## src/rtl/f3m_cube_root.sv

```systemverilog
// Cube root in GF(3^97), p(x) = x^97 + x^12 + 2, computed as A^(3^96) via 48 ninth powers.
// Latency 48 cycles after start; start is ignored while busy (no queueing, no backpressure).
`ifndef M
`define M 97
`endif
`ifndef WIDTH
`define WIDTH 193
`endif

module f3m_cube_root #(
  parameter int NINES = (`M - 1) / 2
) (
  input  logic              clk,
  input  logic              reset,
  input  logic              start,
  input  logic [`WIDTH:0]   A,
  output logic [`WIDTH:0]   C,
  output logic              busy,
  output logic              done
);

  typedef enum logic {IDLE, RUN} state_t;

  state_t          state;
  logic [`WIDTH:0] w;
  logic [5:0]      cnt;
  logic [`WIDTH:0] w3;
  logic [`WIDTH:0] w9;

  function automatic logic [1:0] tadd(input logic [1:0] a, input logic [1:0] b);
    logic [2:0] s;
    s = {1'b0, a} + {1'b0, b};
    return (s >= 3'd3) ? 2'(s - 3'd3) : s[1:0];
  endfunction

  // Negation in GF(3) swaps the codes for 1 and 2.
  function automatic logic [1:0] tneg(input logic [1:0] a);
    return {a[0], a[1]};
  endfunction

  // Frobenius spreads trit i to degree 3i; the top degrees fold back using x^97 = 2x^12 + 1.
  function automatic logic [`WIDTH:0] cube(input logic [`WIDTH:0] a);
    logic [577:0] t;
    t = '0;
    for (int i = 0; i < `M; i++)
      t[6*i +: 2] = a[2*i +: 2];
    for (int k = 288; k >= `M; k--) begin
      t[2*(k-85) +: 2] = tadd(t[2*(k-85) +: 2], tneg(t[2*k +: 2]));
      t[2*(k-97) +: 2] = tadd(t[2*(k-97) +: 2], t[2*k +: 2]);
    end
    return t[`WIDTH:0];
  endfunction

  always_comb begin
    w3 = cube(w);
    w9 = cube(w3);
  end

  always_ff @(posedge clk or negedge reset) begin
    if (!reset) begin
      state <= IDLE;
      w     <= '0;
      cnt   <= '0;
      C     <= '0;
      busy  <= 1'b0;
      done  <= 1'b0;
    end else begin
      case (state)
        IDLE: begin
          done <= 1'b0;
          if (start) begin
            w     <= A;
            cnt   <= 6'(NINES);
            busy  <= 1'b1;
            state <= RUN;
          end
        end
        RUN: begin
          w   <= w9;
          cnt <= cnt - 6'd1;
          if (cnt == 6'd1) begin
            C     <= w9;
            done  <= 1'b1;
            busy  <= 1'b0;
            state <= IDLE;
          end
        end
        default: state <= IDLE;
      endcase
    end
  end

endmodule

```

## config.mk

```make
export PLATFORM = ihp-sg13g2
export DESIGN_NAME = f3m_cube_root
export DESIGN_NICKNAME = d
export VERILOG_FILES = /design/src/rtl/f3m_cube_root.sv
export SDC_FILE = /design/constraint.sdc
export NUM_CORES = 1
export LEC_CHECK = 0
export BUFFER_PORTS_ARGS = -buffer_cell sg13g2_buf_2
export CORE_MARGIN = 24
export CORE_UTILIZATION = 55
export DETAILED_ROUTE_END_ITERATION = 10
export PLACE_DENSITY = 0.78
export SYNTH_ARGS = -nofsm -noshare
export SYNTH_HDL_FRONTEND = slang
export SYNTH_SLANG_ARGS = --single-unit
```

## constraint.sdc

```tcl
create_clock -name clk -period 1.81 [get_ports clk]
set_input_delay 0.2715 -clock clk [delete_from_list [all_inputs] [get_ports clk]]
set_output_delay 0.2715 -clock clk [all_outputs]
set_load 0.05 [all_outputs]
```

==> results of run 1 <==
[cell type report]
type | instances | area, sq um | share of cell area (%)
Inverter | 138 | 820 | 0.912
Timing Repair Buffer | 2161 | 19900 | 22.1
Sequential cell | 397 | 19600 | 21.8
Multi-Input combinational cell | 4456 | 46600 | 51.9
Clock buffer | 66 | 2970 | 3.31
[routing by layer]
metal	global-route usage [%]	up-vias	wire length, um	share of wire [%]
Metal5	0.212	-	1440	0.62
Metal4	2.55	137	30300	13
Metal3	25.6	3815	100000	43
Metal2	37.9	23000	102000	44
Metal1	-	23300	-	-
[path summary, 6_finish.rpt]
check | from | endpoint | cells past startpoint
max | w[146] | w[53] | 13
min | A[0] | w[0] | 5
max reg2reg | w[146] | w[53] | 13
min reg2reg | C[189] | C[189] | 2
max in group asynchronous | reset | done | 6
min in group asynchronous | reset | w[5] | 1
[cells in the final DEF, fill, tap and decap left out, types with 27 or more instances in the layout]
cell type / count
nor2b_1: 105
or2_1: 28
nand2b_1: 120
nor3_1: 109
buf_4: 58
a221oi_1: 173
nand3_1: 232
inv_1: 110
dfrbpq_2: 69
a22oi_1: 164
nor2b_2: 63
a21oi_1: 376
dfrbpq_1: 328
buf_8: 144
buf_1: 1255
o21ai_1: 783
and2_1: 97
a21o_1: 87
and3_1: 41
xnor2_1: 98
a21oi_2: 57
buf_16: 70
and2_2: 27
mux2_1: 417
nand4_1: 100
nor2_1: 372
buf_2: 700
nor2_2: 27
nand2_1: 721
nand2_2: 56
xor2_1: 49
[critical path: cells and delay by family, from the launching register on]
kind	cells	cell delay, ns
and+or+nand+nor	1	0.09
AOI/OAI and AO/OA	8	1.00
DFF	1	0.23
buffers and inverters	4	0.51
[sequential cells by signal (all words and copies together) (netlist names)]
name / cells
busy: 1
C: 194
w: 194
cnt: 6
state: 1
done: 1
[cell families (layout without fill, tap and decap cells)]
| logic type | Yosys count | in the layout |
|---|---|---|
| and+or+nand+nor | 2234 | 2234 |
| AOI/OAI and AO/OA | 1641 | 1641 |
| buffers and inverters | 972 | 2365 |
| muxes | 434 | 434 |
| DFF | 397 | 397 |
| xor gates and xnor gates | 147 | 147 |
[stage by stage]
step / setup WS (ns) / TNS, ns / area [sq um] / utilization, %
CTS: -0.0584 / -0.545 / 86200 / 64.6
detailed placement: -0.298 / -11.43 / 81700 / 61.2
finish: -0.148 / -5.95 / 89900 / 67.4
global placement: -0.224 / -5.88 / 81600 / 61.2
global route: -0.233 / -19.28 / 89900 / 67.4
floorplan: 0.121 / 0 / 74500 / -
[what timing repair did]
item,CTS,global route
hold buffers,0,0
setup buffers,107,193
pin swaps,85,346
cloned,0,0
gates resized for setup,196,475
endpoints found under the setup margin,171,227
==> impl_metrics.yaml, run 1 <==
synth:
  synthXorXnorAreaFrac_pct: 2.86
  synth.distinct_cells: 41
  synth_flop_cell: "dfrbpq_1"
  synthMuxAreaShare_pct: 10.6
  yosysSeqAreaShare_pct: 26.1
  yosys.area.top_type: "dfrbpq_1"
  syn-num-nets: 6022
  synth-simple-area-share_pct: 25.5
  yosysMostFrequentCell: "o21ai_1"
  syn_area_per_cell_sq_um: 12.8
  yosys_warnings: 1
  synth_comb_area_leader: "simple AND/OR/NAND/NOR gates"
  synthesis.area_sq_mm: 0.0745
  synth_compound_area_share_pct: 22.1
  synthTopCellsByArea: "dfrbpq_1 26%, mux2_1 11%, o21ai_1 9.5%, nand2_1 7.5%, a21oi_1 5.2%"
  ys_top_cells_by_count: "783 x o21ai_1, 766 x nand2_1, 432 x mux2_1"
  synth_seq_cells: 397
  syn-instance-count: 5825
  synth_top_area_share_pct: 26.1
cts:
  numCtsBuffers: 59
  clk_pin_slew_ns: 0.03
  h-tree-depth: 3
  cts_tree: "done"
  root_buffer: "buf_16"
  cts.sinks: 397
  clkLatencyLatePin_ns: 0.31
  max-clock-path-buffers: 3
drt:
  wl_per_cell_um: 32.4
  ant_nets: 0
  drc: 0
  wl_um: 234000
  drtIter0Drc: 5203
  first_pass_iters: 6
  viasPerCell: 6.95
  num_vias: 50200
setup_path:
  cpMostUsedCell: "o21ai_1"
  critPathSlowestCell: "a221oi_1"
  crit_type: "flip-flop to flip-flop"
  crit_chain: "buf_8 -> nor2b_2 -> a22oi_1 -> o21ai_1 -> a221oi_1 -> buf_2 -> buf_1 -> a21oi_1 -> o21ai_1 -> o21ai_1 -> a221oi_1 -> buf_4 -> o21ai_1"
  arrival_ns: 2.14
  crit_path_start_kind: "flip-flop"
  endpoint_kind: "flip-flop"
  cp_data_required_time_ns: 1.99
  r2r_slack_ns: -0.15
  critical_path_peak_fanout: 4
  max_stage_delay_ns: 0.29
timing:
  final-hold-violation-count: 0
  drv_fanout: 0
  fin_crit_ns: 1.96
  tightest_slew_ns: 0.616
  fin_crit_sh_pct: 108
  fin_ws_ns: -0.148
  fin_hold_ws_ns: 0.222
  slew_headroom_pct: 75.4
  clock_skew_ns: 0.0107
  fmax_mhz: 511
  slew_violations: 0
  rsz0062_at_grt: "yes"
  setup_viol: 108
layout:
  diodes: 0
  fillers: 6573
  fin_cells: 7218
  drive_above_1_share_pct: 18.9
  layout.nets: 7410
  syn2layout_area_growth_pct: 20.7
die:
  ios: 393
  coreArea_sq_mm: 0.133
  die_h_um: 416
  start_util_pct: 55.8
  rows: 96
  die_w_um: 416
  die-area_sq_mm: 0.173
  taps: 0
grt:
  grt_pass1_wl_um: 327000
  grt_overflow: 0
  grt_antenna_before_repair: 1
  grt_max_degree: 9
  grt_pass1_vias: 44500
  grt_usage_pct: 16.2
job:
  cap_violations: 0
placed_design:
  place_inst: 6876
  numPortBuffers: 392
  dp_hpwl_um: 187000
  gp_congestion: 0.594
status:
  violations: "setup timing"
  status: "finished with violations"
min_path:
  hp-class: "primary input to flip-flop"
Power of run 1 is not shown: default switching activity piles up to over one toggle a cycle in this logic, so the estimate is an artifact.
==> run 2, diff against run 1 <==
CORE_UTILIZATION = 50   (was 55)
PLACE_DENSITY = 0.71   (was 0.78)
==> run 2 against run 1 <==
  * The flow still finishes with violations (setup timing)
  * Largest cell class unchanged
  * Critical path type unchanged
  * Cell count decreased by 0.43%
  * Critical path depth unchanged
  * Via count decreased by 2.0%
==> impl_metrics.yaml, run 2 (synthesis gave the netlist of run 1 again) <==
timing:
  final-hold-violation-count: 0
  rsz0062_at_grt: "yes"
  fin_crit_sh_pct: 111
  drv_fanout: 0
  fin_crit_ns: 2.02
  clock_skew_ns: 0.0124
  fin_ws_ns: -0.206
  slew_violations: 0
  fmax_mhz: 496
  setup_viol: 93
  fin_hold_ws_ns: 0.212
  tightest_slew_ns: 0.718
  slew_headroom_pct: 71.3
layout:
  syn2layout_area_growth_pct: 20.2
  drive_above_1_share_pct: 18.6
  final_common_cell: "buf_1"
  fillers: 8004
  seq_area_sq_mm: 0.0196
  final_cell_mix: "1236 x buf_1, 783 x o21ai_1, 725 x nand2_1, 688 x buf_2, 413 x mux2_1"
  diodes: 0
  multi_input_area_sq_mm: 0.0465
  largest_registers: "C (194), w (194), cnt (6)"
  layout.nets: 7379
placed_design:
  numPortBuffers: 392
  dp_hpwl_um: 191000
  gp_congestion: 0.574
cts:
  max-clock-path-buffers: 3
  cts_tree: "done"
  root_buffer: "buf_16"
  h-tree-depth: 3
  numCtsBuffers: 59
  clkLatencyLatePin_ns: 0.31
  clk_pin_slew_ns: 0.03
  cts.sinks: 397
drt:
  num_vias: 49200
  wl_um: 235000
  viasPerCell: 6.84
  drtIter0Drc: 4754
  wl_per_cell_um: 32.6
  drc: 0
  ant_nets: 0
  first_pass_iters: 5
die:
  rows: 101
  taps: 0
  ios: 393
  die_h_um: 434
  start_util_pct: 50.6
  die-area_sq_mm: 0.188
  die_w_um: 434
  coreArea_sq_mm: 0.147
grt:
  grt_pass1_wl_um: 331000
  grt_max_degree: 9
  grt_overflow: 0
  grt_antenna_before_repair: 0
  grt_usage_pct: 15.0
  grt_pass1_vias: 44600
setup_path:
  crit_start: "w[161]"
  worst_r2r_endpoint: "w[57]"
  crit_path_start_kind: "flip-flop"
  cp_data_required_time_ns: 1.98
  endpoint_kind: "flip-flop"
  crit_type: "flip-flop to flip-flop"
  endpoint: "w[57]"
  worstReg2RegStart: "w[161]"
  r2r_slack_ns: -0.21
  arrival_ns: 2.19
  critical_path_peak_fanout: 6
  r2r_cells: 13
min_path:
  hp-class: "primary input to flip-flop"
job:
  cap_violations: 0
status:
  status: "finished with violations"
  violations: "setup timing"
## run 2: timing repair
| action | 4_1_cts | 5_1_grt |
|---|---|---|
| resized for setup | 221 | 397 |
| setup buffers | 117 | 163 |
| hold buffers | 0 | 0 |
| pin swaps | 121 | 287 |
| endpoints found under the setup margin | 167 | 225 |
## run 2: final cells by class
cell class | count | area share (%)
Sequential cell | 397 | 21.9
Clock buffer | 66 | 3.32
Timing Repair Buffer | 2130 | 22.0
Inverter | 138 | 0.902
Multi-Input combinational cell | 4456 | 52.0
## run 2: worst min-delay path by stage
| stage | startpoint | end | slack (ns) | cells past startpoint |
|---|---|---|---|---|
| 2_1_floorplan | cnt[5] | cnt[5] | 0.32 | 2 |
| 3_3_place_gp | C[155] | C[155] | 0.27 | 2 |
| 3_5_place_dp | C[49] | C[49] | 0.28 | 2 |
| 4_1_cts | A[31] | w[31] | 0.12 | 5 |
| 5_1_grt | A[118] | w[118] | 0.15 | 5 |
| 6_report | A[46] | w[46] | 0.21 | 5 |
## run 2: critical path, cell delays in order (launching register included)
cell and delay, ns:
dfrbpq_2 0.22, nor2b_2 0.13, buf_1 0.07, a22oi_1 0.14, o21ai_1 0.08, a221oi_1 0.23
buf_8 0.16, buf_8 0.07, nand3_1 0.12, a21oi_1 0.14, a221oi_1 0.12, a221oi_1 0.18
buf_2 0.15, a21oi_2 0.06
## run 2: layer usage
metal	up-vias	GRT usage, %	routed length [um]	share of wire [%]
Metal1	23200	-	-	-
Metal2	22700	34.8	104000	45
Metal3	3186	24.5	104000	44
Metal4	98	1.71	24200	10
Metal5	-	0.272	1690	0.72
## run 2: metrics by stage
step	setup slack, ns	cell area (sq um)	TNS (ns)	cells	util (%)
final	-0.206	89500	-6.25	7187	60.8
after global routing	-0.282	89500	-18.88	7187	60.8
after CTS	-0.142	86500	-2.15	7044	58.7
after detailed placement	-0.218	81700	-9.71	6864	55.5
after global placement	-0.175	81700	-4.92	6863	55.5
after floorplan	0.121	74500	0	5825	-
Power of run 2 is left out for the same reason.
